[src/rtl/display_pkg.sv]
// Shared constants and types for the clock display scan path.
// Latency: n/a (declarations only).
// Backpressure: n/a.
package display_pkg;

  // Digit codes understood by the seven-segment decoder beyond 0-9.
  localparam logic [3:0] CODE_BLANK = 4'hA;
  localparam logic [3:0] CODE_ERR   = 4'hB;

  localparam int NUM_DIGITS = 4;

  // Digit slot indices; slot 0 is the rightmost digit.
  localparam logic [1:0] MIN_ONES = 2'd0;
  localparam logic [1:0] MIN_TENS = 2'd1;
  localparam logic [1:0] HR_ONES  = 2'd2;
  localparam logic [1:0] HR_TENS  = 2'd3;

  // Registered output bundle driven towards the decoder and digit drivers.
  typedef struct packed {
    logic [3:0] code;
    logic [3:0] anode_n;
    logic [1:0] sel;
  } scan_out_t;

  localparam scan_out_t OUT_RESET = '{code: CODE_BLANK, anode_n: 4'b1111, sel: MIN_ONES};

  // Active-low one-hot enable for a digit slot.
  function automatic logic [3:0] onehot_low(input logic [1:0] idx);
    return ~(4'b0001 << idx);
  endfunction

endpackage

[src/rtl/display_scan_if.sv]
// Bus between the time/alarm logic, the scanner and the segment decoder.
// Latency: n/a (wiring only).
// Backpressure: none; the scanner free-runs and inputs are sampled at scan ticks.
interface display_scan_if;
  import display_pkg::*;

  logic [15:0]           digits_in;
  logic                  load;
  logic [NUM_DIGITS-1:0] blink_mask;
  logic                  blank_lz;
  logic                  display_en;
  logic [3:0]            digit_code;
  logic [NUM_DIGITS-1:0] anode_n;
  logic [1:0]            digit_sel;

  // Time/alarm side: supplies digits and display controls, observes the scan.
  modport master (
    output digits_in, load, blink_mask, blank_lz, display_en,
    input  digit_code, anode_n, digit_sel
  );

  // Scanner side.
  modport slave (
    input  digits_in, load, blink_mask, blank_lz, display_en,
    output digit_code, anode_n, digit_sel
  );
endinterface

[src/rtl/tick_divider.sv]
// Free-running modulo-DIV counter that emits a one-cycle tick on its last count.
// Latency: tick is combinational from the count register, asserted when count = DIV-1 and en = 1.
// Backpressure: none; counting only advances while en is high.
module tick_divider #(
  parameter int DIV = 2
) (
  input  logic clk,
  input  logic reset,
  input  logic en,
  output logic tick
);

  localparam int W = (DIV > 1) ? $clog2(DIV) : 1;
  localparam logic [W-1:0] LAST = W'(DIV - 1);

  logic [W-1:0] cnt_q, cnt_d;

  assign tick = en && (cnt_q == LAST);

  // Advance while enabled, wrapping to zero on the tick.
  always_comb begin
    cnt_d = cnt_q;
    if (en) begin
      cnt_d = tick ? '0 : cnt_q + 1'b1;
    end
  end

  // Count register with synchronous reset.
  always_ff @(posedge clk) begin
    if (reset) begin
      cnt_q <= '0;
    end else begin
      cnt_q <= cnt_d;
    end
  end

endmodule

[src/rtl/display_scan.sv]
// Time-multiplexed 4-digit scanner: shadow capture, blanking, blinking and error coding.
// Latency: outputs change one cycle after each scan tick; a load is seen at the next tick.
// Backpressure: none; scanning free-runs even while the display is disabled.
module display_scan
  import display_pkg::*;
#(
  parameter int SCAN_DIV  = 50000,
  parameter int BLINK_DIV = 128
) (
  input  logic           clk,
  input  logic           reset,
  display_scan_if.slave  bus
);

  logic        scan_tick;
  logic        blink_wrap;
  logic [15:0] shadow_q, shadow_d;
  logic [1:0]  idx_q, idx_d, idx_nxt;
  logic        blink_phase_q, blink_phase_d;
  scan_out_t   out_q, out_d;
  logic [3:0]  nibble;
  logic [3:0]  code_nxt;

  // Scan-rate prescaler.
  tick_divider #(.DIV(SCAN_DIV)) u_scan_div (
    .clk   (clk),
    .reset (reset),
    .en    (1'b1),
    .tick  (scan_tick)
  );

  // Blink half-period counter, stepped once per scan slot.
  tick_divider #(.DIV(BLINK_DIV)) u_blink_div (
    .clk   (clk),
    .reset (reset),
    .en    (scan_tick),
    .tick  (blink_wrap)
  );

  // The slot being prepared is the one after the current index; the shadow
  // read here is the pre-load value, so a coincident load lands one tick later.
  assign idx_nxt = idx_q + 2'd1;
  assign nibble  = shadow_q[{idx_nxt, 2'b00} +: 4];

  // Digit code for the upcoming slot, highest-priority rule first.
  always_comb begin
    code_nxt = nibble;
    if (!bus.display_en) begin
      code_nxt = CODE_BLANK;
    end else if (blink_phase_q && bus.blink_mask[idx_nxt]) begin
      code_nxt = CODE_BLANK;
    end else if ((idx_nxt == HR_TENS) && bus.blank_lz && (nibble == 4'd0)) begin
      code_nxt = CODE_BLANK;
    end else if (nibble > 4'd9) begin
      code_nxt = CODE_ERR;
    end
  end

  // Next-state for shadow, index, blink phase and the registered outputs.
  always_comb begin
    shadow_d      = bus.load ? bus.digits_in : shadow_q;
    idx_d         = idx_q;
    blink_phase_d = blink_phase_q ^ blink_wrap;
    out_d         = out_q;
    if (scan_tick) begin
      idx_d         = idx_nxt;
      out_d.sel     = idx_nxt;
      out_d.code    = code_nxt;
      out_d.anode_n = bus.display_en ? onehot_low(idx_nxt) : 4'b1111;
    end
  end

  // State registers; reset clears everything including the captured digits.
  always_ff @(posedge clk) begin
    if (reset) begin
      shadow_q      <= 16'h0000;
      idx_q         <= MIN_ONES;
      blink_phase_q <= 1'b0;
      out_q         <= OUT_RESET;
    end else begin
      shadow_q      <= shadow_d;
      idx_q         <= idx_d;
      blink_phase_q <= blink_phase_d;
      out_q         <= out_d;
    end
  end

  assign bus.digit_code = out_q.code;
  assign bus.anode_n    = out_q.anode_n;
  assign bus.digit_sel  = out_q.sel;

endmodule

[src/flat_wrapper.sv]
// flat-port wrapper written by rule: the top's interface ports become plain ports
module display_scan_flat import display_pkg::*;
#(
  parameter int SCAN_DIV  = 50000,
  parameter int BLINK_DIV = 128
)
  (clk, reset, bus_digits_in, bus_load, bus_blink_mask, bus_blank_lz, bus_display_en, bus_digit_code, bus_anode_n, bus_digit_sel);
  display_scan_if bus_i ();
  input  logic clk;
  input  logic reset;
  input wire logic [$bits(bus_i.digits_in)-1:0] bus_digits_in;
  input wire logic [$bits(bus_i.load)-1:0] bus_load;
  input wire logic [$bits(bus_i.blink_mask)-1:0] bus_blink_mask;
  input wire logic [$bits(bus_i.blank_lz)-1:0] bus_blank_lz;
  input wire logic [$bits(bus_i.display_en)-1:0] bus_display_en;
  output wire logic [$bits(bus_i.digit_code)-1:0] bus_digit_code;
  output wire logic [$bits(bus_i.anode_n)-1:0] bus_anode_n;
  output wire logic [$bits(bus_i.digit_sel)-1:0] bus_digit_sel;
  assign bus_i.digits_in = bus_digits_in;
  assign bus_i.load = bus_load;
  assign bus_i.blink_mask = bus_blink_mask;
  assign bus_i.blank_lz = bus_blank_lz;
  assign bus_i.display_en = bus_display_en;
  assign bus_digit_code = bus_i.digit_code;
  assign bus_anode_n = bus_i.anode_n;
  assign bus_digit_sel = bus_i.digit_sel;
  display_scan #(.SCAN_DIV(SCAN_DIV), .BLINK_DIV(BLINK_DIV)) u_core (.clk(clk), .reset(reset), .bus(bus_i));
endmodule
[config.mk]
export PLATFORM = ihp-sg13g2
export DESIGN_NAME = display_scan_flat
export DESIGN_NICKNAME = d
export VERILOG_FILES = /design/src/rtl/display_pkg.sv /design/src/rtl/display_scan_if.sv /design/src/rtl/tick_divider.sv /design/src/rtl/display_scan.sv /design/src/flat_wrapper.sv
export SDC_FILE = /design/constraint.sdc
export NUM_CORES = 1
export LEC_CHECK = 0
export BUFFER_PORTS_ARGS = -buffer_cell sg13g2_buf_2
export CAP_MARGIN = 30
export CORE_UTILIZATION = 57
export DETAILED_ROUTE_END_ITERATION = 6
export GPL_TIMING_DRIVEN = 0
export HOLD_SLACK_MARGIN = 0.05
export PLACE_DENSITY = 0.81
export SYNTH_ARGS = -nofsm -noshare
export SYNTH_HDL_FRONTEND = slang
export SYNTH_SLANG_ARGS = --single-unit
[constraint.sdc]
create_clock -name clk -period 1.7 [get_ports clk]
set_input_delay 0.34 -clock clk [delete_from_list [all_inputs] [get_ports clk]]
set_output_delay 0.34 -clock clk [all_outputs]
set_load 0.01 [all_outputs]
After elaboration in Yosys (flattened, before gate mapping)

Cells that the tools add are included.

Bits in registers: 50
Bits of input ports: 25
Output and inout port bits: 10
Word-level logic and storage cells: 33

Add/subtract/negate cells: 3
Magnitude comparators: 2
Equality and inequality tests: 3
Shift operators: 2
Multiplexer cells: 8
Bitwise logic cells: 2
Reductions and logical operators: 6

Operators by type and width:

| kind                    | count |
|---|---|
| $mux W4                 | 5 |
| $add A16 B1 Y16 const B | 1 |
| $eq A16 B16 Y1 const B  | 1 |
| $shiftx A16 B5 Y4       | 1 |
| $add A7 B1 Y7 const B   | 1 |
| $eq A7 B7 Y1 const B    | 1 |
| $mux W7                 | 1 |
| $gt A4 B4 Y1 const B    | 1 |
| $logic_and A1 B1 Y1     | 4 |
| $logic_not A4 Y1        | 1 |
| $not A4 Y4              | 1 |
| $shl A1 B2 Y4 const A   | 1 |
| $lt A2 B3 Y1 const B    | 1 |
| $add A2 B1 Y2 const B   | 1 |
| $bmux W1 S2             | 1 |
| $eq A2 B2 Y1 const B    | 1 |
| $reduce_or A2 Y1        | 1 |
| $mux W1                 | 1 |
| $xor A1 B1 Y1           | 1 |

Logic depth before layout (Yosys ltp)

Gate-level depths: netlist of the first run.

Depth after elaboration: 7
Depth in mapped cells: 6
Depth with buffers taken out: 5

Cells and area by module

A second synthesis of the first run with hierarchy kept.

Cell total of the unflattened synthesis: 254
Area total of the unflattened synthesis: 4559.6 sq um

By module, submodules not included:

| module                            | times used | cells an instance | area an instance (sq um) | seq. area each (sq um) |
|---|---|---|---|---|
| display_scan                      | 1          | 136               | 2453.1                   | 1322.7 |
| tick_divider (u_core.u_scan_div)  | 1          | 85                | 1502.3                   | 783.8 |
| tick_divider (u_core.u_blink_div) | 1          | 33                | 604.2                    | 342.9 |

Least setup slack after synthesis of the first run

Ideal clock, no wire load.

Path type: register -> register
From: register u_core.u_scan_div.cnt_q[0]
To: register u_core.u_blink_div.cnt_q[3]
Library setup time: 126 ps
Data arrival time: 1129 ps
Data required time: 1574 ps
Slack: 445 ps
Cell stages (with the launch flop): 7
Path buffers: 1
Clock period less this slack: 1255 ps
Cells stage by stage: dfrbpq_1 nand4_1 or4_2 or2_2 buf_8 o21ai_1 a21oi_1

Word-level cells in the longest chain between the ends: 3

RTL lines:

| item                     | line               | RTL |
|---|---|---|
| start: declaration       | tick_divider.sv:16 | `logic [W-1:0] cnt_q, cnt_d;` |
| start signal: assignment | tick_divider.sv:33 | `cnt_q <= cnt_d;` |
| $eq A16 B16 Y1 (*)       | tick_divider.sv:18 | `assign tick = en && (cnt_q == LAST);` |
| $logic_and A1 B1 Y1      | tick_divider.sv:18 |  |
| $mux W7                  | tick_divider.sv:24 | `cnt_d = tick ? '0 : cnt_q + 1'b1;` |
| end signal: assignment   | tick_divider.sv:33 |  |
| end: declaration         | tick_divider.sv:16 |  |

Mark *: on every way between the ends. The rest lies on a longest branch, timed or not.
A chain may end at the register's enable or synchronous reset.

Worst setup path after layout of the first run

From: register u_core.u_scan_div.cnt_q[0]
To: register u_core.u_blink_div.cnt_q[1]

The elaborated chain is that of the path after synthesis.

==> flow_summary.ini, run 1 <==
[route]
final_antenna_violating_net_count = 0
drtPass1Iterations = 4
drc = 0
finalWirelength_um = 6910
routed_wire_length_per_instance_um = 19.3
vias_per_cell = 5.25
drt-initial-drc-count = 45
vias = 1883

[yosys]
synthCells = 250
yosysWarningCount = 1
synth_flop_cell = sg13g2_dfrbpq_1
synth.cell_area_um2 = 4500
yosysMostFrequentCell = sg13g2_dfrbpq_1
synth-seq-cells = 50
synth_commonest_cells = sg13g2_dfrbpq_1 (50), sg13g2_nor2_1 (34), sg13g2_nand2_1 (28)
synthTopCellsByArea = sg13g2_dfrbpq_1 (54%), sg13g2_nor2_1 (5.5%), sg13g2_a21oi_1 (4.6%), sg13g2_nand2_1 (4.5%), sg13g2_mux4_1 (4.2%)
average_cell_area_after_synthesis_um2 = 18.0
synth_largest_type_area_fraction = 0.545
seq_area_frac_synth = 0.545
netlist.top_cell.by_area = sg13g2_dfrbpq_1
count_of_unique_library_cells_instantiated_by_yosys = 33

[critical_path]
crit_fanout = 8
worst-r2r-setup-slack_ns = 0.16
critical_path.endpoint_type = flop
path_buf_inv = 3
timing_worst_setup_path_type = reg2reg
required_ns = 1.81
critical_path.top_delay_family = simple AND/OR/NAND/NOR gates
crit_chain = nand4_1 -> buf_4 -> or4_2 -> nor2_2 -> buf_8 -> buf_1 -> nand3b_1 -> a21oi_1
setup.worst_path.start_class = flop
crit_path_max_incr_delay_ns = 0.25
cp_data_arrival_time_ns = 1.65
cp_slowest_cell = sg13g2_or4_2

[grt]
number_of_antenna_violations_at_the_first_check_in_global_routing = 0
grt_start_max_net_pins = 9
first_global_vias = 2020
global_route_wire_length_before_repair_um = 11500
grt_util_all_layers = 0.0659
global_route.overflow_total = 0

[power_and_ir_drop]
switching_share = 0.145
power_frac_comb = 0.042
total_power_uw = 2150
power.internal_uw = 1840
power_per_cell_area_nw_per_um2 = 398
power.share.clock = 0.213
seq_power_share = 0.745
peakVddDrop_v = 0.00310
power.static_leakage_uw = 0.164
switching_power_uw = 313

[timing]
fin_tns_setup_ns = 0
period_needed_ns = 1.54
rsz0062_at_grt = no
timing_worst_slew_pin_value_ns = 0.314
hold_viol_final = 0
timing.final.max_slew_violations = 0
final.period_utilization = 0.903
relSlewSlack = 0.875
drv_fanout = 0
finalSetupViolations = 0
finClkSkew_ns = 0.00340
max_freq_mhz = 651

[finish]
layout-area-overhead-vs-synth_pct = 20.3
finalCoreUtilization = 0.704
drive_gt1_frac = 0.145
final_nets = 380
instances_no_fill = 359
antenna_cells = 0
fin_area_um2 = 5410

[clock_network]
cts.path.max_buffers = 2
cts_root_buf = sg13g2_buf_4
post_cts_hold_buffer_count = 0
cts.reportedPaths.clkPinSlew_ns = 0.05
htree_num_levels = 3
clock_sink_count = 50
clkLatencyLatePin_ns = 0.23
total_clock_buffers_created_by_cts = 9
cts_tree = built

[placed_design]
postPlaceCellArea_um2 = 5230
place_hpwl_um = 5490
routabilityCongestion = 0.491
dp.cells = 343
io_buffer_count = 33

[die]
core_area_um2 = 7680
floorplan.die.width_um = 124
initial_core_utilization = 0.586
std_cell_rows = 23
ioPinCount = 35
die_y_um = 124
num_tap_cells = 0
die-area_um2 = 15300

[run]
max-cap-violations = 0

[hold_path]
min_path_type = in2reg

[outcome]
outcome = complete, no violations
[cells in the final DEF, fill, tap and decap left out, types with 2 or more instances in the layout]
| cell | n |
|---|---|
| sg13g2_nor4_1 | 2 |
| sg13g2_and4_1 | 2 |
| sg13g2_buf_1 | 20 |
| sg13g2_a22oi_1 | 2 |
| sg13g2_nor2b_1 | 2 |
| sg13g2_nand2_1 | 28 |
| sg13g2_nor3_1 | 4 |
| sg13g2_nand3_1 | 8 |
| sg13g2_or2_1 | 2 |
| sg13g2_a21oi_1 | 23 |
| sg13g2_nand2b_1 | 18 |
| sg13g2_dfrbpq_1 | 50 |
| sg13g2_buf_8 | 2 |
| sg13g2_nand3b_1 | 2 |
| sg13g2_nor2_1 | 34 |
| sg13g2_nand4_1 | 6 |
| sg13g2_tiehi | 50 |
| sg13g2_and2_1 | 2 |
| sg13g2_buf_2 | 34 |
| sg13g2_xor2_1 | 9 |
| sg13g2_mux4_1 | 5 |
| sg13g2_nor4_2 | 3 |
| sg13g2_o21ai_1 | 10 |
| sg13g2_inv_1 | 13 |
| sg13g2_buf_4 | 10 |
| sg13g2_xnor2_1 | 10 |
[registers in the layout, indices dropped and copies added (netlist names)]
name and count:
u_core.shadow_q 16, u_core.u_scan_div.cnt_q 16, u_core.u_blink_div.cnt_q 7, u_core.bus.anode_n 4, u_core.bus.digit_code 4, u_core.idx_q 2
u_core.blink_phase_q 1
[power by group through the flow]
| stage | Clock [uW] | Combinational, uW | Sequential, uW |
|---|---|---|---|
| 2_1_floorplan | 0 | 56.1 | 1620 |
| 3_3_place_gp | 0 | 83.7 | 1620 |
| 3_5_place_dp | 0 | 88.7 | 1630 |
| 4_1_cts | 474 | 89.1 | 1600 |
| 5_1_grt | 517 | 102 | 1600 |
| 6_report | 458 | 90.5 | 1600 |
[layout make-up]
cell class              instances  area (um^2)
plain buffers                  12          122
clock buffers                   9          131
repair buffers                 45          394
inverters                       7         38.1
tie cells                      50          363
fillers                       372         2270
multi-input cells             180         1880
flip-flops and latches         50         2450
clock inverters                 6         32.7
[cell families (layout without fill, tap and decap cells)]
| kind of cell | after synthesis | count (layout) | synth area share |
|---|---|---|---|
| xor+xnor | 19 | 19 | 0.0613 |
| other cells | 1 | 50 | 0.00161 |
| mux | 6 | 6 | 0.0464 |
| simple gates | 118 | 118 | 0.233 |
| compound gates | 37 | 37 | 0.0775 |
| buf+inv | 19 | 79 | 0.0355 |
| flops | 50 | 50 | 0.545 |
[routing by layer]
layer | GRT usage | wire (um)
Metal2 | 0.177 | 3930
Metal4 | 0 | 120
Metal3 | 0.0972 | 2870
Metal5 | 0 | 0
[timing repair]
| item | in CTS | in global routing |
|---|---|---|
| setup buffers | 0 | 1 |
| setup endpoints to repair | 0 | 16 |
| hold endpoints to repair | 0 | 0 |
| resized for setup | 0 | 0 |
[final timing paths]
kind,cells after the start,endpoint,from
max,8,u_core.u_blink_div.cnt_q[1],u_core.u_scan_div.cnt_q[0]
min,3,u_core.shadow_q[12],bus_digits_in[12]
max reg2reg,8,u_core.u_blink_div.cnt_q[1],u_core.u_scan_div.cnt_q[0]
min reg2reg,2,u_core.bus.digit_code[2],u_core.bus.digit_code[2]
[worst register-to-register path: cells and delay by family (launching register included)]
| kind | cells | stage delay, ns |
|---|---|---|
| buf+inv | 3 | 0.40 |
| compound gates | 1 | 0.09 |
| flops | 1 | 0.23 |
| simple gates | 4 | 0.69 |
[through the flow]
stage / setup slack, ns / hold WS [ns]
finish: 0.164 / 0.275
global route: 0.0375 / 0.256
CTS: 0.0476 / 0.266
detailed placement: 0.0681 / 0.285
global placement: 0.242 / 0.284
floorplan: 0.445 / 0.277
(Power assumes the default switching activity.)
==> run 2: changes to the inputs <==
CORE_MARGIN = 20   (was not set)
RECOVER_POWER = 50   (was not set)
==> run 2 against run 1 <==
Against the previous run: sequential power about the same; highest routed layer unchanged; global-route usage increased by 0.11 points; first-iteration DRC count increased by 36%.
==> flow_summary.ini, run 2 (synthesis results as in run 1) <==
[grt]
global_route_wire_length_before_repair_um = 12200
grt_start_max_net_pins = 9
number_of_antenna_violations_at_the_first_check_in_global_routing = 0
global_route.overflow_total = 0
first_global_vias = 2050
grt_util_all_layers = 0.0669

[critical_path]
regToRegStartpoint = u_core.u_scan_div.cnt_q[0]
crit_chain = nand4_1 -> buf_4 -> or4_2 -> nor2_2 -> buf_8 -> buf_1 -> nand3b_1 -> a21oi_1
cp_slowest_cell = sg13g2_or4_2
worst-r2r-setup-slack_ns = 0.14
critical_path.endpoint_type = flop
worst_case_reg_to_reg_path_depth = 8
setup.worst_path.start_class = flop
critical_path.top_delay_family = simple AND/OR/NAND/NOR gates
crit_path_max_incr_delay_ns = 0.26
required_ns = 1.81
crit_fanout = 8
path_buf_inv = 3
regToRegEndpoint = u_core.u_blink_div.cnt_q[1]
cp_data_arrival_time_ns = 1.67
timing_worst_setup_path_type = reg2reg

[die]
floorplan.die.width_um = 129
std_cell_rows = 22
num_tap_cells = 0
ioPinCount = 35
initial_core_utilization = 0.612
die-area_um2 = 16600
core_area_um2 = 7340
die_y_um = 129

[timing]
period_needed_ns = 1.56
hold_viol_final = 0
final.period_utilization = 0.917
drv_fanout = 0
timing.final.max_slew_violations = 0
fin_tns_setup_ns = 0
rsz0062_at_grt = no
timing_worst_slew_pin_value_ns = 0.340
finClkSkew_ns = 0.00504
max_freq_mhz = 642
finalSetupViolations = 0
relSlewSlack = 0.864

[power_and_ir_drop]
power.static_leakage_uw = 0.145
power_per_cell_area_nw_per_um2 = 399
peakVddDrop_v = 0.00373
total_power_uw = 2160

[route]
drc = 0
final_antenna_violating_net_count = 0
routed_wire_length_per_instance_um = 21.0
vias = 1908
finalWirelength_um = 7590
vias_per_cell = 5.27
drt-initial-drc-count = 61
drtPass1Iterations = 4

[finish]
antenna_cells = 0
final_nets = 383
layout.cells.most_common_list = sg13g2_dfrbpq_1 (50), sg13g2_tiehi (50), sg13g2_nor2_1 (34)
largest_registers = u_core.shadow_q x16, u_core.u_scan_div.cnt_q x16, u_core.u_blink_div.cnt_q x7
drive_gt1_frac = 0.116
fill_cells = 326
multi_input_area_um2 = 1880
sequential_cell_area_um2 = 2450
layout-area-overhead-vs-synth_pct = 20.5

[outcome]
outcome = complete, no violations

[placed_design]
routabilityCongestion = 0.506
place_hpwl_um = 5850
io_buffer_count = 33

[clock_network]
total_clock_buffers_created_by_cts = 9
cts_tree = built
cts.path.max_buffers = 2
post_cts_hold_buffer_count = 0
cts.reportedPaths.clkPinSlew_ns = 0.05
clock_sink_count = 50
cts_root_buf = sg13g2_buf_4
htree_num_levels = 3
cts_repair_resize_count = 0
clkLatencyLatePin_ns = 0.23

[hold_path]
whs_endpoint = u_core.shadow_q[13]
min_path_cells = 3
min_path_type = in2reg
hp-start = bus_digits_in[13]

[run]
max-cap-violations = 0
==> run 2: through the flow <==
step	hold slack (ns)	area, um^2	std cells	setup slack [ns]	util
floorplan	0.277	4850	299	0.445	-
finish	0.279	5420	362	0.141	0.738
global route	0.263	5420	362	0.0227	0.738
detailed placement	0.287	5230	343	0.0510	0.712
CTS	0.270	5390	358	0.0326	0.734
global placement	0.284	5150	332	0.230	0.701
==> run 2: layout make-up <==
type | count | area share
clock inverters | 6 | 0.00603
inverters | 7 | 0.00703
plain buffers | 12 | 0.0224
multi-input cells | 180 | 0.347
clock buffers | 9 | 0.0241
tie cells | 50 | 0.0670
repair buffers | 48 | 0.0743
flip-flops and latches | 50 | 0.452
==> run 2: how the worst max path moves through the flow <==
stage,from,to,slack [ns],cells after the start
floorplan,u_core.u_scan_div.cnt_q[0],u_core.u_blink_div.cnt_q[3],0.45,6
global placement,u_core.u_scan_div.cnt_q[0],u_core.u_scan_div.cnt_q[6],0.23,6
detailed placement,u_core.u_scan_div.cnt_q[0],u_core.u_blink_div.cnt_q[1],0.05,7
CTS,u_core.u_scan_div.cnt_q[0],u_core.u_blink_div.cnt_q[1],0.03,7
global route,u_core.u_scan_div.cnt_q[0],u_core.u_blink_div.cnt_q[1],0.02,8
finish,u_core.u_scan_div.cnt_q[0],u_core.u_blink_div.cnt_q[1],0.14,8
==> run 2: metal layers <==
layer   global-route usage  routed length [um]
Metal2               0.165                4000
Metal3               0.109                3450
Metal4            0.000862                 136
Metal5                   0                   0
==> run 2: worst min-delay path: cells and delay by family <==
kind                   cells  cell delay (ns)
AOI/OAI and AO/OA          1             0.05
buffers and inverters      1             0.06
and+or+nand+nor            1             0.03
==> run 2: timing repair <==
| action | in CTS | in global routing |
|---|---|---|
| setup buffers | 0 | 4 |
| setup endpoints to repair | 0 | 18 |
| endpoints found under the hold margin | 0 | 0 |
==> run 2: report_power, final <==
| group | total, uW | switching (uW) | internal [uW] |
|---|---|---|---|
| clock | 466 | 260 | 206 |
| sequential | 1600 | 11.0 | 1590 |
| combinational | 93.3 | 52.5 | 40.8 |
| total | 2160 | 324 | 1840 |
==> run 3: changes to the inputs <==
PLACE_DENSITY = 0.9   (was 0.81)
==> run 3 against run 2 <==
Against the previous run: clock power down 2%; sequential share of layout area up 0.29 points; hold slack better by 0.0028 ns; global-route usage up 0.10 points; combinational power down 0.6%; utilization down 0.47 points; fmax up 1.3%; clock skew down 0.00092 ns; clock-buffer cell count unchanged; largest cell class unchanged; highest routed layer unchanged.
==> flow_summary.ini, run 3 (synthesis results as in run 1) <==
[power_and_ir_drop]
power_per_cell_area_nw_per_um2 = 401
peakVddDrop_v = 0.00260
power.static_leakage_uw = 0.147
total_power_uw = 2160

[hold_path]
hp-start = bus_digits_in[10]
whs_endpoint = u_core.shadow_q[10]
min_path_type = in2reg
min_path_cells = 3

[die]
floorplan.die.width_um = 129
initial_core_utilization = 0.612
die_y_um = 129
ioPinCount = 35
die-area_um2 = 16600
num_tap_cells = 0
std_cell_rows = 22
core_area_um2 = 7340

[grt]
global_route_wire_length_before_repair_um = 12400
number_of_antenna_violations_at_the_first_check_in_global_routing = 0
global_route_metal3_utilization = 0.102
first_global_vias = 2032
global_route.overflow_total = 0
top_usage_layer = Metal2
grt_util_all_layers = 0.0679
groute.layer.metal2.usage = 0.178
metal4_global_route_usage = 0.000862
grt_start_max_net_pins = 9

[critical_path]
cp_slowest_cell = sg13g2_nand4_1
worst-r2r-setup-slack_ns = 0.16
cp_data_arrival_time_ns = 1.64
worst_case_reg_to_reg_path_depth = 7
crit_path_max_incr_delay_ns = 0.28
crit_chain = nor2b_1 -> nand4_1 -> nor2_2 -> buf_8 -> buf_1 -> nand3b_1 -> a21oi_1
critical_path.endpoint_type = flop
required_ns = 1.80
regToRegEndpoint = u_core.u_blink_div.cnt_q[1]
crit_fanout = 8
setup.worst_path.start_class = flop
regToRegStartpoint = u_core.u_scan_div.cnt_q[6]
timing_worst_setup_path_type = reg2reg

[finish]
layout.cells.most_common_list = sg13g2_dfrbpq_1 (50), sg13g2_tiehi (50), sg13g2_nor2_1 (34)
final_nets = 380
antenna_cells = 0
drive_gt1_frac = 0.114
finalCoreUtilization = 0.733
layout-area-overhead-vs-synth_pct = 19.7
largest_registers = u_core.shadow_q x16, u_core.u_scan_div.cnt_q x16, u_core.u_blink_div.cnt_q x7

[timing]
drv_fanout = 0
final.period_utilization = 0.905
timing.final.max_slew_violations = 0
rsz0062_at_grt = no
max_freq_mhz = 650
timing_worst_slew_pin_value_ns = 0.348
finClkSkew_ns = 0.00412
fin_tns_setup_ns = 0
finalSetupViolations = 0
hold_viol_final = 0
hold_ws_ns = 0.282
finalWorstSetupSlack_ns = 0.161
relSlewSlack = 0.861
period_needed_ns = 1.54

[route]
drtPass1Iterations = 4
final_antenna_violating_net_count = 0
vias_per_cell = 5.28
finalWirelength_um = 7640
drt-initial-drc-count = 66
routed_wire_length_per_instance_um = 21.3
vias = 1897
drc = 0

[clock_network]
clock_sink_count = 50
cts_repair_resize_count = 0
total_clock_buffers_created_by_cts = 9
htree_num_levels = 3
cts_tree = built
cts_root_buf = sg13g2_buf_4
clkLatencyLatePin_ns = 0.23
post_cts_hold_buffer_count = 0
cts.reportedPaths.clkPinSlew_ns = 0.05
cts.path.max_buffers = 2

[placed_design]
io_buffer_count = 33
dp_worst_setup_slack_ns = 0.0141
place_hpwl_um = 6090
routabilityCongestion = 0.516

[run]
max-cap-violations = 0

[outcome]
outcome = complete, no violations
==> run 3: cell types whose count changed in the layout (fill, tap and decap cells not counted), sizes merged <==
| cell | delta |
|---|---|
| buf | -3 |
==> run 3: worst max path at each step <==
stage                                    start                          end  slack, ns  cells after the start
floorplan           u_core.u_scan_div.cnt_q[0]  u_core.u_blink_div.cnt_q[3]       0.45                      6
global placement    u_core.u_scan_div.cnt_q[0]   u_core.u_scan_div.cnt_q[6]       0.27                      6
detailed placement  u_core.u_scan_div.cnt_q[0]  u_core.u_blink_div.cnt_q[1]       0.01                      7
CTS                 u_core.u_scan_div.cnt_q[6]  u_core.u_blink_div.cnt_q[1]       0.15                      7
global route        u_core.u_scan_div.cnt_q[6]  u_core.u_blink_div.cnt_q[1]      0.007                      7
finish              u_core.u_scan_div.cnt_q[6]  u_core.u_blink_div.cnt_q[1]       0.16                      7
==> run 3: what timing repair did <==
item / in CTS / in global routing
pin swaps: 1 / 1
setup buffers: 1 / 0
setup endpoints to repair: 1 / 1
==> run 3: worst max-delay path, delay by kind of cell (launching register included) <==
family	cells	cell delay (ns)
buffers and inverters	2	0.30
flip-flops	1	0.23
AO/OA/AOI/OAI	1	0.10
AND/OR/NAND/NOR	4	0.78
==> run 3: through the flow <==
stage / cell area (um^2) / instances
after floorplan: 4850 / 299
after global placement: 5150 / 332
after CTS: 5400 / 359
after detailed placement: 5230 / 343
after global routing: 5380 / 359
final: 5380 / 359
==> run 3: final cells by class <==
cell class	count	area [um^2]
Fill cell	328	1960
Multi-Input combinational cell	180	1880
Inverter	7	38.1
Clock inverter	6	32.7
Sequential cell	50	2450
Timing Repair Buffer	45	368
Clock buffer	9	131
Buffer	12	122
Tie cell	50	363
==> run 3: power by group <==
group          switching [uW]  total (uW)  internal [uW]
Combinational            51.9        92.7           40.8
Clock                     253         459            206
Sequential               11.5        1610           1590
Total                     316        2160           1840
==> run 3: per-layer routing <==
layer / vias to the layer above / wire, um
Metal3: 28 / 3120
Metal4: 0 / 204
Metal5: - / 0
Metal2: 812 / 4310
Metal1: 1057 / -
